[config.mk]
export PLATFORM = ihp-sg13g2
export DESIGN_NAME = vc_dispatch
export DESIGN_NICKNAME = d
export VERILOG_FILES = /design/src/rtl/vc_dispatch_pkg.sv /design/src/rtl/vc_dispatch_skid.sv /design/src/rtl/vc_dispatch.sv
export SDC_FILE = /design/constraint.sdc
export NUM_CORES = 1
export LEC_CHECK = 0
export BUFFER_PORTS_ARGS = -buffer_cell sg13g2_buf_2
export CELL_PAD_IN_SITES_DETAIL_PLACEMENT = 0
export CELL_PAD_IN_SITES_GLOBAL_PLACEMENT = 1
export CORE_MARGIN = 20
export CORE_UTILIZATION = 46
export CTS_CLUSTER_DIAMETER = 40
export DETAILED_ROUTE_END_ITERATION = 7
export GPL_ROUTABILITY_DRIVEN = 0
export PLACE_DENSITY = 0.88
export SLEW_MARGIN = 30
export SYNTH_ARGS = -nofsm -noshare
export SYNTH_HDL_FRONTEND = slang
export SYNTH_SLANG_ARGS = --single-unit
[constraint.sdc]
create_clock -name clk -period 1.7 [get_ports clk]
set_input_delay 0.085 -clock clk [delete_from_list [all_inputs] [get_ports clk]]
set_output_delay 0.085 -clock clk [all_outputs]
set_load 0.01 [all_outputs]
[src/rtl/vc_dispatch_pkg.sv]
// Shared constants and helpers for the VC dispatcher.
//   MODE_GLOBAL / MODE_SELECTIVE : pause-mode encodings for vc_dispatch.MODE
//   dest_of()                    : extracts the destination VC field from a word
package vc_dispatch_pkg;

  localparam int unsigned MODE_GLOBAL    = 0;
  localparam int unsigned MODE_SELECTIVE = 1;

  // Widest word and destination field the helper handles (NUM_VC <= 8).
  localparam int unsigned MAX_DATA_W = 64;
  localparam int unsigned MAX_SEL_W  = 3;

  // Top sel_w bits of a data_w-bit word (word is zero-extended to MAX_DATA_W).
  function automatic logic [MAX_SEL_W-1:0] dest_of(
    input logic [MAX_DATA_W-1:0] word,
    input int unsigned           data_w,
    input int unsigned           sel_w
  );
    logic [MAX_DATA_W-1:0] mask;
    mask = (MAX_DATA_W'(1) << sel_w) - MAX_DATA_W'(1);
    return MAX_SEL_W'((word >> (data_w - sel_w)) & mask);
  endfunction

endpackage

[src/rtl/vc_dispatch_skid.sv]
// Two-entry synchronous FIFO holding words returned by the main FIFO until
// they can be pushed into a VC FIFO.
//   clk, rst_n   : clock, asynchronous active-low reset (clears contents)
//   wr, wr_data  : write the tail
//   rd           : discard the head
//   occ          : number of valid entries (0..2)
//   head         : oldest entry
module dispatch_skid #(
  parameter int unsigned W = 10
) (
  input  logic         clk,
  input  logic         rst_n,
  input  logic         wr,
  input  logic [W-1:0] wr_data,
  input  logic         rd,
  output logic [1:0]   occ,
  output logic [W-1:0] head
);

  logic [W-1:0] mem_q [2];
  logic         wr_ptr_q;
  logic         rd_ptr_q;
  logic [1:0]   occ_q;
  logic [1:0]   occ_d;

  // Occupancy only moves when exactly one of write/read happens.
  always_comb begin
    occ_d = occ_q;
    if (wr && !rd) begin
      occ_d = occ_q + 2'd1;
    end else if (!wr && rd) begin
      occ_d = occ_q - 2'd1;
    end
  end

  always_ff @(posedge clk or negedge rst_n) begin
    if (!rst_n) begin
      mem_q[0] <= '0;
      mem_q[1] <= '0;
      wr_ptr_q <= 1'b0;
      rd_ptr_q <= 1'b0;
      occ_q    <= 2'd0;
    end else begin
      if (wr) begin
        mem_q[wr_ptr_q] <= wr_data;
        wr_ptr_q        <= ~wr_ptr_q;
      end
      if (rd) begin
        rd_ptr_q <= ~rd_ptr_q;
      end
      occ_q <= occ_d;
    end
  end

  assign occ  = occ_q;
  assign head = mem_q[rd_ptr_q];

  // Pop credit upstream must keep both of these from ever happening.
  ap_no_overflow : assert property (@(posedge clk) disable iff (!rst_n)
    !(wr && !rd && (occ_q == 2'd2)));
  ap_no_underflow : assert property (@(posedge clk) disable iff (!rst_n)
    !(rd && (occ_q == 2'd0)));

endmodule

[src/rtl/vc_dispatch.sv]
// Dispatcher from the main FIFO to NUM_VC per-channel FIFOs.
// Pops the main FIFO under credit/pause control, captures the returned word
// into a 2-entry skid buffer, decodes the destination from the top SEL_W bits
// and pushes it one-hot into the selected VC FIFO.
//   clk, reset       : clock, asynchronous active-low reset
//   pause_vc         : per-VC pause / almost-full
//   empty_main_fifo  : main FIFO empty
//   data_main_fifo   : main FIFO read data (valid the cycle after a pop)
//   pop_main_fifo    : main FIFO read enable (combinational)
//   valid_pop_out    : registered pop, marks the word in flight
//   push_vc, data_vc : one-hot VC FIFO write enable and shared write data
//   dispatch_count   : saturating count of pushed words
//   drop_count       : saturating count of words with an invalid destination
module vc_dispatch
  import vc_dispatch_pkg::*;
#(
  parameter int unsigned DATA_W = 10,
  parameter int unsigned NUM_VC = 2,
  parameter int unsigned SEL_W  = $clog2(NUM_VC),
  parameter int unsigned MODE   = 0,
  parameter int unsigned CNT_W  = 8
) (
  input  logic              clk,
  input  logic              reset,
  input  logic [NUM_VC-1:0] pause_vc,
  input  logic              empty_main_fifo,
  input  logic [DATA_W-1:0] data_main_fifo,
  output logic              pop_main_fifo,
  output logic              valid_pop_out,
  output logic [NUM_VC-1:0] push_vc,
  output logic [DATA_W-1:0] data_vc,
  output logic [CNT_W-1:0]  dispatch_count,
  output logic [CNT_W-1:0]  drop_count
);

  logic [1:0]           occ;
  logic [DATA_W-1:0]    head;
  logic [MAX_SEL_W-1:0] dest;
  logic                 dest_ok;
  logic [NUM_VC-1:0]    dest_oh;
  logic                 any_pause;
  logic                 head_paused;
  logic                 gate;
  logic                 drain;
  logic                 push;
  logic [2:0]           credit_used;

  logic                 valid_pop_q;
  logic [CNT_W-1:0]     disp_q, disp_d;
  logic [CNT_W-1:0]     drop_q, drop_d;

  // Head decode, drain decision, pop credit and one-hot push.
  always_comb begin
    dest        = dest_of(MAX_DATA_W'(head), DATA_W, SEL_W);
    dest_ok     = (32'(dest) < NUM_VC);
    dest_oh     = NUM_VC'(1) << dest;
    any_pause   = |pause_vc;
    head_paused = (MODE == MODE_SELECTIVE) ? |(pause_vc & dest_oh) : any_pause;
    // Invalid heads are discarded regardless of pause so they cannot block.
    drain       = (occ != 2'd0) && (!dest_ok || !head_paused);
    push        = drain && dest_ok;
    gate        = (MODE == MODE_SELECTIVE) ? 1'b1 : !any_pause;
    // Pop only if the word it returns is guaranteed a skid slot.
    credit_used = 3'(occ) + 3'(valid_pop_q);
    pop_main_fifo = reset && !empty_main_fifo && gate &&
                    (credit_used < (3'd2 + 3'(drain)));
    push_vc = push ? dest_oh : '0;
    data_vc = push ? head : '0;
  end

  // Saturating status counters.
  always_comb begin
    disp_d = disp_q;
    drop_d = drop_q;
    if (push && (disp_q != '1)) begin
      disp_d = disp_q + CNT_W'(1);
    end
    if (drain && !dest_ok && (drop_q != '1)) begin
      drop_d = drop_q + CNT_W'(1);
    end
  end

  always_ff @(posedge clk or negedge reset) begin
    if (!reset) begin
      valid_pop_q <= 1'b0;
      disp_q      <= '0;
      drop_q      <= '0;
    end else begin
      valid_pop_q <= pop_main_fifo;
      disp_q      <= disp_d;
      drop_q      <= drop_d;
    end
  end

  dispatch_skid #(
    .W (DATA_W)
  ) u_skid (
    .clk     (clk),
    .rst_n   (reset),
    .wr      (valid_pop_q),
    .wr_data (data_main_fifo),
    .rd      (drain),
    .occ     (occ),
    .head    (head)
  );

  assign valid_pop_out  = valid_pop_q;
  assign dispatch_count = disp_q;
  assign drop_count     = drop_q;

endmodule

==> results.tsv, run 1 <==
metric	value	unit
n_tap_cell	0	
worst_pin_slew	0.360	ns
hold_path_class	in2reg	
num_rows	20	
worstHoldStart	data_main_fifo[9]	
yosys_warnings	1	
maxClockFrequency	0.809	GHz
rr_worst_depth	4	
initialDrtViolationCount	65	
setup_violations	0	
dr.pass1.iters	4	
syn_to_final_growth	16.5	%
cts_hold_buffers	0	
dieArea	14400	um^2
routed_via_density	5.82	
avgSynthCellArea	19.6	um^2
syn_inst	151	
gr-total-overflow	0	
synthesis.area	2960	um^2
slowest_delay	0.24	ns
drc	0	
synth-seq-cells	33	
yosysSeqAreaShare	54.7	%
clock_sinks	33	
nets	215	
grt_max_degree	9	
p_per_area	757	nW/um^2
cp.buffers_inverters	2	
metal2_length	2.69	mm
final_layout_size_suffix_gt1_share	23.4	%
cts_tree	built	
ctsResizeCount	0	
setup-tns-final	0	ns
antenna_left	0	
hold_depth	2	
skew	0.00285	ns
timing.rr.start	valid_pop_out	
via_count	1193	
layout_common_cells	36 x buf_2, 33 x dfrbpq_1, 27 x mux2_1	
htree_levels	3	
yosysUniqueCellTypes	26	
hold_end	u_skid.mem_q[9]	
grt_use_total	5.53	%
hold_viol_final	0	
drv_fanout	0	
critPathKind	reg2out	
max_cap_violations	0	
p_leak	178	nW
ir_drop	0.00438	V
path_cells	or2_1 > nand2_2 > buf_1 > nor2_1 > buf_2	
post_drt_wl_per_cell	26.1	um
cts_made_buffers	9	
layout.cells.non_filler	205	
critPathCaptureType	output port	
period_share	72.7	%
cp_max_fo	8	
critPathArrivalTime	1.15	ns
fin_crit	1.24	ns
reg2reg_slack	0.65	ns
antenna_found_initial	0	
grt_pass1_wl	8.38	mm
synth_top_area_share	54.7	%
dp.cells	189	
wl_metal3	2.59	mm
status	finished, final reports clean	
crit_required	1.62	ns
coreArea	6020	um^2
top_layer	Metal4	
path_clk_slew	0.04	ns
crit_path_start_kind	flip-flop	
chipHeight	120	um
rsz0062_at_grt	false	
yosys.area.top_type	dfrbpq_1	
metal4_length	86	um
reg2reg_to	u_skid.mem_q[0]	
worstSkewPairLatency	0.22	ns
cts-root-buf	buf_4	
cts_setup_buffers	0	
antennaDiodeCount	0	
initial_core_util	49.1	%
mostFrequentLayoutCell	buf_2	
finalMaxSlewViolations	0	
path_delay_family	simple AND/OR/NAND/NOR gates	
timing.slew.headroom	85.6	%
port-buffer-count	36	
cpMaxStageDelayCell	dfrbpq_1	
synth.area.top_cells	dfrbpq_1 55%, mux2_1 17%, nor2b_1 3.4%, a21oi_1 3.1%, nor2_1 2.9%	
hpwl	4.23	mm
io_pins	45	
cts_buffer_depth	2	
grt_pass1_vias	1270	
die_w	120	um
routed_wl	5.36	mm
-- stage by stage --
step                      cell area (um^2)  hold slack [ns]  total power [mW]  utilization, %  setup WS (ns)
after floorplan                       3010            0.182              2.03               -          0.830
after global placement                3270            0.272              2.19            54.4          0.673
after detailed placement              3270            0.285              2.23            54.4          0.643
after CTS                             3440           0.0533              2.63            57.2          0.427
after global routing                  3440           0.0421              2.74            57.2          0.330
final                                 3440           0.0648              2.61            57.2          0.464
-- cell type report --
cell class                      count  area [um^2]
Sequential cell                    33         1620
Timing Repair Buffer               47          406
Multi-Input combinational cell     96         1170
Fill cell                         331         2580
Clock buffer                        9          131
Clock inverter                      7         38.1
Inverter                            5         27.2
Tie cell                            8         58.1
-- power by group --
part           internal [mW]  switching (mW)  total, mW
sequential              1.49           0.148       1.64
clock                  0.206           0.188      0.394
combinational          0.324           0.252      0.577
-- layer usage --
metal | vias up | track usage, %
Metal1 | 632 | -
Metal2 | 539 | 13.8
Metal3 | 22 | 8.90
Metal4 | 0 | 0
Metal5 | - | 0
-- flip-flops by register name, indices dropped and copies added, names as in the netlist --
signal	count
u_skid.rd_ptr_q	1
u_skid.wr_ptr_q	1
u_skid.occ	2
u_skid.mem_q	20
dispatch_count	8
valid_pop_out	1
-- cell usage after synthesis (all sizes together) --
cell,n
a21o,1
nor2,13
buf,16
a21oi,10
nand2b,1
mux2,27
nor2b,11
nand3,2
tielo,1
and2,2
inv,5
o21ai,5
or2,2
and4,3
nand2,6
xnor2,2
nor4,1
nor3,1
nand4,4
a221oi,2
dfrbpq,33
xor2,3
-- worst max-delay path by stage --
stage	slack, ns	to	start	cells after the start
finish	0.46	data_vc[2]	u_skid.occ[0]	5
global route	0.33	data_vc[7]	u_skid.occ[0]	5
CTS	0.43	data_vc[2]	u_skid.occ[0]	5
detailed placement	0.64	u_skid.mem_q[0]	valid_pop_out	4
global placement	0.67	u_skid.mem_q[4]	valid_pop_out	4
floorplan	0.83	push_vc[1]	u_skid.occ[0]	5
-- worst register-to-register path, delay by kind of cell, from the launching register on --
| kind | cells | stage delay, ns |
|---|---|---|
| mux | 1 | 0.18 |
| flops | 1 | 0.18 |
| buf+inv | 2 | 0.40 |
| simple gates | 1 | 0.17 |
-- logic make-up after synthesis --
family                    after synthesis  share of synthesized area [%]
AOI/OAI and AO/OA                      18                           6.02
xor gates and xnor gates                5                           2.46
buffers and inverters                  21                           5.59
DFF                                    33                           54.7
muxes                                  27                           16.6
other                                   1                          0.246
and+or+nand+nor                        46                           14.4
No activity file was read; power rests on OpenSTA's default activity.
==> inputs of run 2 (changes only) <==
--- a/config.mk
+++ b/config.mk
@@ -9,11 +9,11 @@
 export CELL_PAD_IN_SITES_DETAIL_PLACEMENT = 0
 export CELL_PAD_IN_SITES_GLOBAL_PLACEMENT = 1
 export CORE_MARGIN = 20
-export CORE_UTILIZATION = 46
+export CORE_UTILIZATION = 39
 export CTS_CLUSTER_DIAMETER = 40
 export DETAILED_ROUTE_END_ITERATION = 7
 export GPL_ROUTABILITY_DRIVEN = 0
-export PLACE_DENSITY = 0.88
+export PLACE_DENSITY = 0.8
 export SLEW_MARGIN = 30
 export SYNTH_ARGS = -nofsm -noshare
 export SYNTH_HDL_FRONTEND = slang
==> constraint.sdc (replaced) <==
create_clock -name clk -period 1.1 [get_ports clk]
set_input_delay 0.055 -clock clk [delete_from_list [all_inputs] [get_ports clk]]
set_output_delay 0.055 -clock clk [all_outputs]
set_load 0.01 [all_outputs]
==> run 2 against run 1 <==
Flip-flop and latch count unchanged. Sequential share of layout area decreased by 0.94 points. Worst setup slack got worse by 0.36 ns. Register-to-register slack got worse by 0.51 ns. Final cell count increased by 2.9%. First-iteration DRC count decreased by 22%. Via count decreased by 2.7%. Total power increased by 55%. Critical endpoint is now push_vc[1]. Highest routed layer unchanged.
==> results.tsv, run 2 (same netlist as run 1, synthesis figures left out) <==
metric	value	unit	change
clock_sinks	33		unchanged
grt_max_degree	9		unchanged
chipHeight	127	um	+5.7%
max_cap_violations	0		unchanged
crit_required	1.04	ns	-0.58 ns
p_leak	250	nW	+40%
path_cells	or2_1 > nand2_2 > buf_1 > nor2b_1 > buf_2		
initial_core_util	40.9	%	-8.2 points
path_delay_family	simple AND/OR/NAND/NOR gates		
drv_fanout	0		unchanged
cts-root-buf	buf_4		
reg2reg_slack	0.14	ns	-0.51 ns
routed_wl	5.40	mm	+0.78%
rr_worst_depth	3		-1
rsz0062_at_grt	false		
post-place-ws	0.144	ns	-0.499 ns
worst_pin_slew	0.224	ns	-0.136 ns
timing.slew.headroom	91.1	%	+5.4 points
maxClockFrequency	1.00	GHz	
cts_tree	built		
grt_use_total	5.10	%	-0.43 points
finalMaxSlewViolations	0		unchanged
io_pins	45		unchanged
cp_num_cells	5		unchanged
nets	221		+2.8%
fin_crit	0.996	ns	
worstSkewPairLatency	0.22	ns	about the same
hold_viol_final	0		unchanged
initialDrtViolationCount	51		-22%
status	finished, final reports clean		
crit_path_start_kind	flip-flop		
crit_start	u_skid.occ[0]		
dieArea	16100	um^2	+12%
mostFrequentLayoutCell	buf_2		
cts_buffer_depth	2		unchanged
hold_path_class	in2reg		
critPathArrivalTime	0.94	ns	-0.21 ns
largest_reg_flops	20		unchanged
via_count	1161		-2.7%
drc	0		unchanged
cts_hold_buffers	0		unchanged
post_drt_wl_per_cell	25.6	um	-2.1%
final_layout_size_suffix_gt1_share	26.5	%	+3.1 points
cp_max_fo	5		-3
coreArea	7220	um^2	+20%
path_clk_slew	0.04	ns	about the same
dr.pass1.iters	2		-2
critPathKind	reg2out		
num_rows	22		+10%
critPathCaptureType	output port		
setup_violations	0		unchanged
hold_slack	0.0306	ns	-0.0342 ns
cp.buffers_inverters	2		unchanged
antennaDiodeCount	0		unchanged
htree_levels	3		unchanged
timing.rr.start	dispatch_count[3]		
fin_ws	0.104	ns	-0.360 ns
layout_common_cells	40 x buf_2, 31 x dfrbpq_1, 27 x mux2_1		
fill_cells	415		+25%
post-route-util	48.7	%	-8.4 points
grt_pass1_vias	1295		+2.0%
slowest_delay	0.23	ns	about the same
cts_made_buffers	9		unchanged
setup-tns-final	0	ns	unchanged
ir_drop	0.00463	V	+5.6%
grt_pass1_wl	8.68	mm	+3.5%
period_share	90.5	%	
n_tap_cell	0		unchanged
reg2reg_to	dispatch_count[6]		
crit_path_end	push_vc[1]		
port-buffer-count	36		unchanged
hpwl	4.28	mm	+1.4%
gr-total-overflow	0		unchanged
antenna_left	0		unchanged
regMostFlops	u_skid.mem_q		
cpMaxStageDelayCell	dfrbpq_1		
syn_to_final_growth	19.2	%	
antenna_found_initial	0		unchanged
routed_via_density	5.50		-5.4%
skew	0.00451	ns	+0.00166 ns
die_w	127	um	+5.7%
p_per_area	1150	nW/um^2	+52%
==> run 2: power by group <==
| part | switching [mW] | internal (mW) |
|---|---|---|
| clock | 0.288 | 0.318 |
| sequential | 0.243 | 2.31 |
| combinational | 0.372 | 0.524 |
| total | 0.903 | 3.15 |
==> run 2: what timing repair did <==
action	CTS	global route
setup buffers	1	4
pin swaps	1	0
gates resized for setup	1	5
endpoints found under the hold margin	0	0
endpoints found under the setup margin	7	9
gates cloned	0	0
==> run 2: worst register-to-register path, stage delays in order, from the launching register on <==
cell	delay, ns
dfrbpq_1	0.24
nand4_1	0.24
nor4_2	0.17
mux2_1	0.19
==> run 2: worst min-delay path by stage <==
stage                                 start                 to  slack [ns]  cells past startpoint
after global placement    data_main_fifo[6]   u_skid.mem_q[16]        0.26                      2
after floorplan                       reset  dispatch_count[0]        0.15                      0
final                     data_main_fifo[2]    u_skid.mem_q[2]        0.03                      2
after detailed placement  data_main_fifo[6]   u_skid.mem_q[16]        0.26                      2
after CTS                 data_main_fifo[0]   u_skid.mem_q[10]        0.02                      2
after global routing      data_main_fifo[5]    u_skid.mem_q[5]        0.01                      2
==> run 2: stage by stage <==
stage | power [mW] | cells | cell area (um^2)
floorplan | 3.14 | 158 | 3010
global placement | 3.41 | 190 | 3300
detailed placement | 3.44 | 190 | 3300
CTS | 4.07 | 207 | 3480
global route | 4.28 | 211 | 3520
finish | 4.05 | 211 | 3520
==> run 2: cell type report <==
type	count	area [um^2]	share of cell area (%)
sequential	33	1620	46.0
tie	8	58.1	1.65
inverter	5	27.2	0.773
timing repair buffer	53	481	13.7
multi-input combinational	96	1170	33.1
clock buffer	9	131	3.71
clock inverter	7	38.1	1.08
==> run 2: metal layers <==
metal / GRT usage, % / vias up / routed length, um
Metal1: - / 644 / -
Metal2: 12.7 / 515 / 2890
Metal3: 8.20 / 2 / 2510
Metal4: 0 / 0 / 2
Metal5: 0 / - / 0
==> inputs of run 3 (changes only) <==
--- a/config.mk
+++ b/config.mk
@@ -8,7 +8,7 @@
 export BUFFER_PORTS_ARGS = -buffer_cell sg13g2_buf_2
 export CELL_PAD_IN_SITES_DETAIL_PLACEMENT = 0
 export CELL_PAD_IN_SITES_GLOBAL_PLACEMENT = 1
-export CORE_MARGIN = 20
+export CORE_MARGIN = 17
 export CORE_UTILIZATION = 39
 export CTS_CLUSTER_DIAMETER = 40
 export DETAILED_ROUTE_END_ITERATION = 7
==> run 3 against run 2 <==
Sequential share of layout area about the same. Critical path type unchanged. Fmax down 0.92%. Sequential power about the same. Clock power up 1%. Via count up 3.1%. Register-to-register slack better by 0.02 ns.
==> results.tsv, run 3 (same netlist as run 1, synthesis figures left out) <==
metric	value	unit	change
hold_path_class	in2reg		
antennaDiodeCount	0		unchanged
routed_via_density	5.62		+2.1%
swShare	22.4	%	+0.16 points
final_layout_size_suffix_gt1_share	25.8	%	-0.72 points
routed_wl	5.31	mm	-1.6%
post_drt_wl_per_cell	24.9	um	-2.6%
fill_cells	436		+5.1%
dieArea	14700	um^2	-9.2%
fin_ws	0.0950	ns	-0.00924 ns
crit_path_start_kind	flip-flop		
status	finished, final reports clean		
n_tap_cell	0		unchanged
setup-tns-final	0	ns	unchanged
initial_core_util	41.1	%	+0.23 points
syn_to_final_growth	19.1	%	about the same
critPathCaptureType	output port		
max_cap_violations	0		unchanged
largest_reg_flops	20		unchanged
grt_max_degree	9		unchanged
grt_use_total	5.43	%	+0.34 points
period_share	91.4	%	+0.84 points
worst_pin_slew	0.282	ns	+0.0575 ns
layout_common_cells	39 x buf_2, 31 x dfrbpq_1, 27 x mux2_1		
clock_sinks	33		unchanged
initialDrtViolationCount	61		+20%
io_pins	45		unchanged
power.switching	0.912	mW	+0.99%
port-buffer-count	36		unchanged
rsz0062_at_grt	false		
skew	0.00345	ns	-0.00106 ns
htree_levels	3		unchanged
critPathArrivalTime	0.95	ns	about the same
finalPower	4.06	mW	+0.26%
post-place-ws	0.173	ns	+0.0291 ns
dr.pass1.iters	4		+2
cp_max_fo	7		+2
fin_crit	1.01	ns	+0.00924 ns
mostFrequentLayoutCell	buf_2		
antenna_found_initial	0		unchanged
grt_pass1_vias	1320		+1.9%
p_per_area	1150	nW/um^2	+0.31%
hold_slack	0.0267	ns	-0.00390 ns
cts-root-buf	buf_4		
nets	223		+0.90%
maxClockFrequency	0.995	GHz	-0.92%
stdcell_area	3520	um^2	about the same
crit_required	1.04	ns	about the same
hpwl	4.13	mm	-3.5%
drv_fanout	0		unchanged
post-route-util	49.0	%	+0.25 points
setup_violations	0		unchanged
coreArea	7190	um^2	-0.55%
placed_cell_area	3310	um^2	+0.38%
p_int	3.15	mW	about the same
cts_tree	built		
p_leak	244	nW	-2.4%
die_w	121	um	-4.7%
ir_drop	0.00609	V	+32%
cts_made_buffers	9		unchanged
drc	0		unchanged
chipHeight	121	um	-4.7%
p_seq_share	62.3	%	-0.6 points
critPathKind	reg2out		
antenna_left	0		unchanged
regMostFlops	u_skid.mem_q		
finalMaxSlewViolations	0		unchanged
dp.cells	193		+1.6%
num_rows	22		unchanged
p_clk_share	15.1	%	about the same
comb_power_share	22.6	%	+0.5 points
worstSkewPairLatency	0.22	ns	about the same
path_clk_slew	0.04	ns	about the same
via_count	1197		+3.1%
hold_viol_final	0		unchanged
cts_buffer_depth	2		unchanged
timing.slew.headroom	88.8	%	-2.3 points
gr-total-overflow	0		unchanged
layout.cells.non_filler	213		+0.95%
grt_pass1_wl	8.48	mm	-2.2%
-- run 3: cell types whose count changed in the layout (fill, tap and decap cells not counted) --
cell	previous run	this run
or2_2	0	1
buf_2	40	39
or2_1	2	1
buf_1	11	15
buf_8	1	0
-- run 3: critical path: stages, from the launching register on --
cell and delay [ns]:
dfrbpq_1 0.19, buf_1 0.14, o21ai_1 0.13, and4_1 0.19
buf_2 0.09
-- run 3: repair_timing --
item,4_1_cts,5_1_grt
pin swaps,1,0
gates cloned,0,0
gates resized for setup,1,3
setup buffers,1,3
endpoints found under the hold margin,0,0
hold buffers,0,0
setup endpoints to repair,8,8
-- run 3: layout make-up --
| class | count | area, um^2 | area share [%] |
|---|---|---|---|
| multi-input combinational | 96 | 1170 | 33.2 |
| inverter | 5 | 27.2 | 0.773 |
| timing repair buffer | 55 | 477 | 13.6 |
| sequential | 33 | 1620 | 46.0 |
| tie | 8 | 58.1 | 1.65 |
| clock inverter | 7 | 38.1 | 1.08 |
| clock buffer | 9 | 131 | 3.71 |
-- run 3: metal layers --
metal	routed length [um]	global-route usage (%)	vias to the layer above
Metal5	0	0	-
Metal4	39	0	0
Metal3	2410	8.69	12
Metal2	2860	13.6	534
Metal1	-	-	651
-- run 3: final timing paths --
check / cells past startpoint / slack [ns] / startpoint / endpoint
max: 4 / 0.09 / valid_pop_out / pop_main_fifo
min: 3 / 0.03 / empty_main_fifo / valid_pop_out
max reg2reg: 3 / 0.16 / dispatch_count[3] / dispatch_count[6]
min reg2reg: 1 / 0.29 / u_skid.wr_ptr_q / u_skid.wr_ptr_q
max in group asynchronous: 3 / 0.66 / reset / u_skid.mem_q[10]
min in group asynchronous: 1 / 0.07 / reset / u_skid.occ[1]
-- run 3: power groups by stage --
stage               clock network [mW]  logic, mW  registers [mW]
floorplan                            0      0.648            2.49
global placement                     0      0.890            2.52
detailed placement                   0      0.896            2.55
CTS                              0.633      0.922            2.52
global route                     0.684       1.03            2.58
finish                           0.615      0.917            2.53
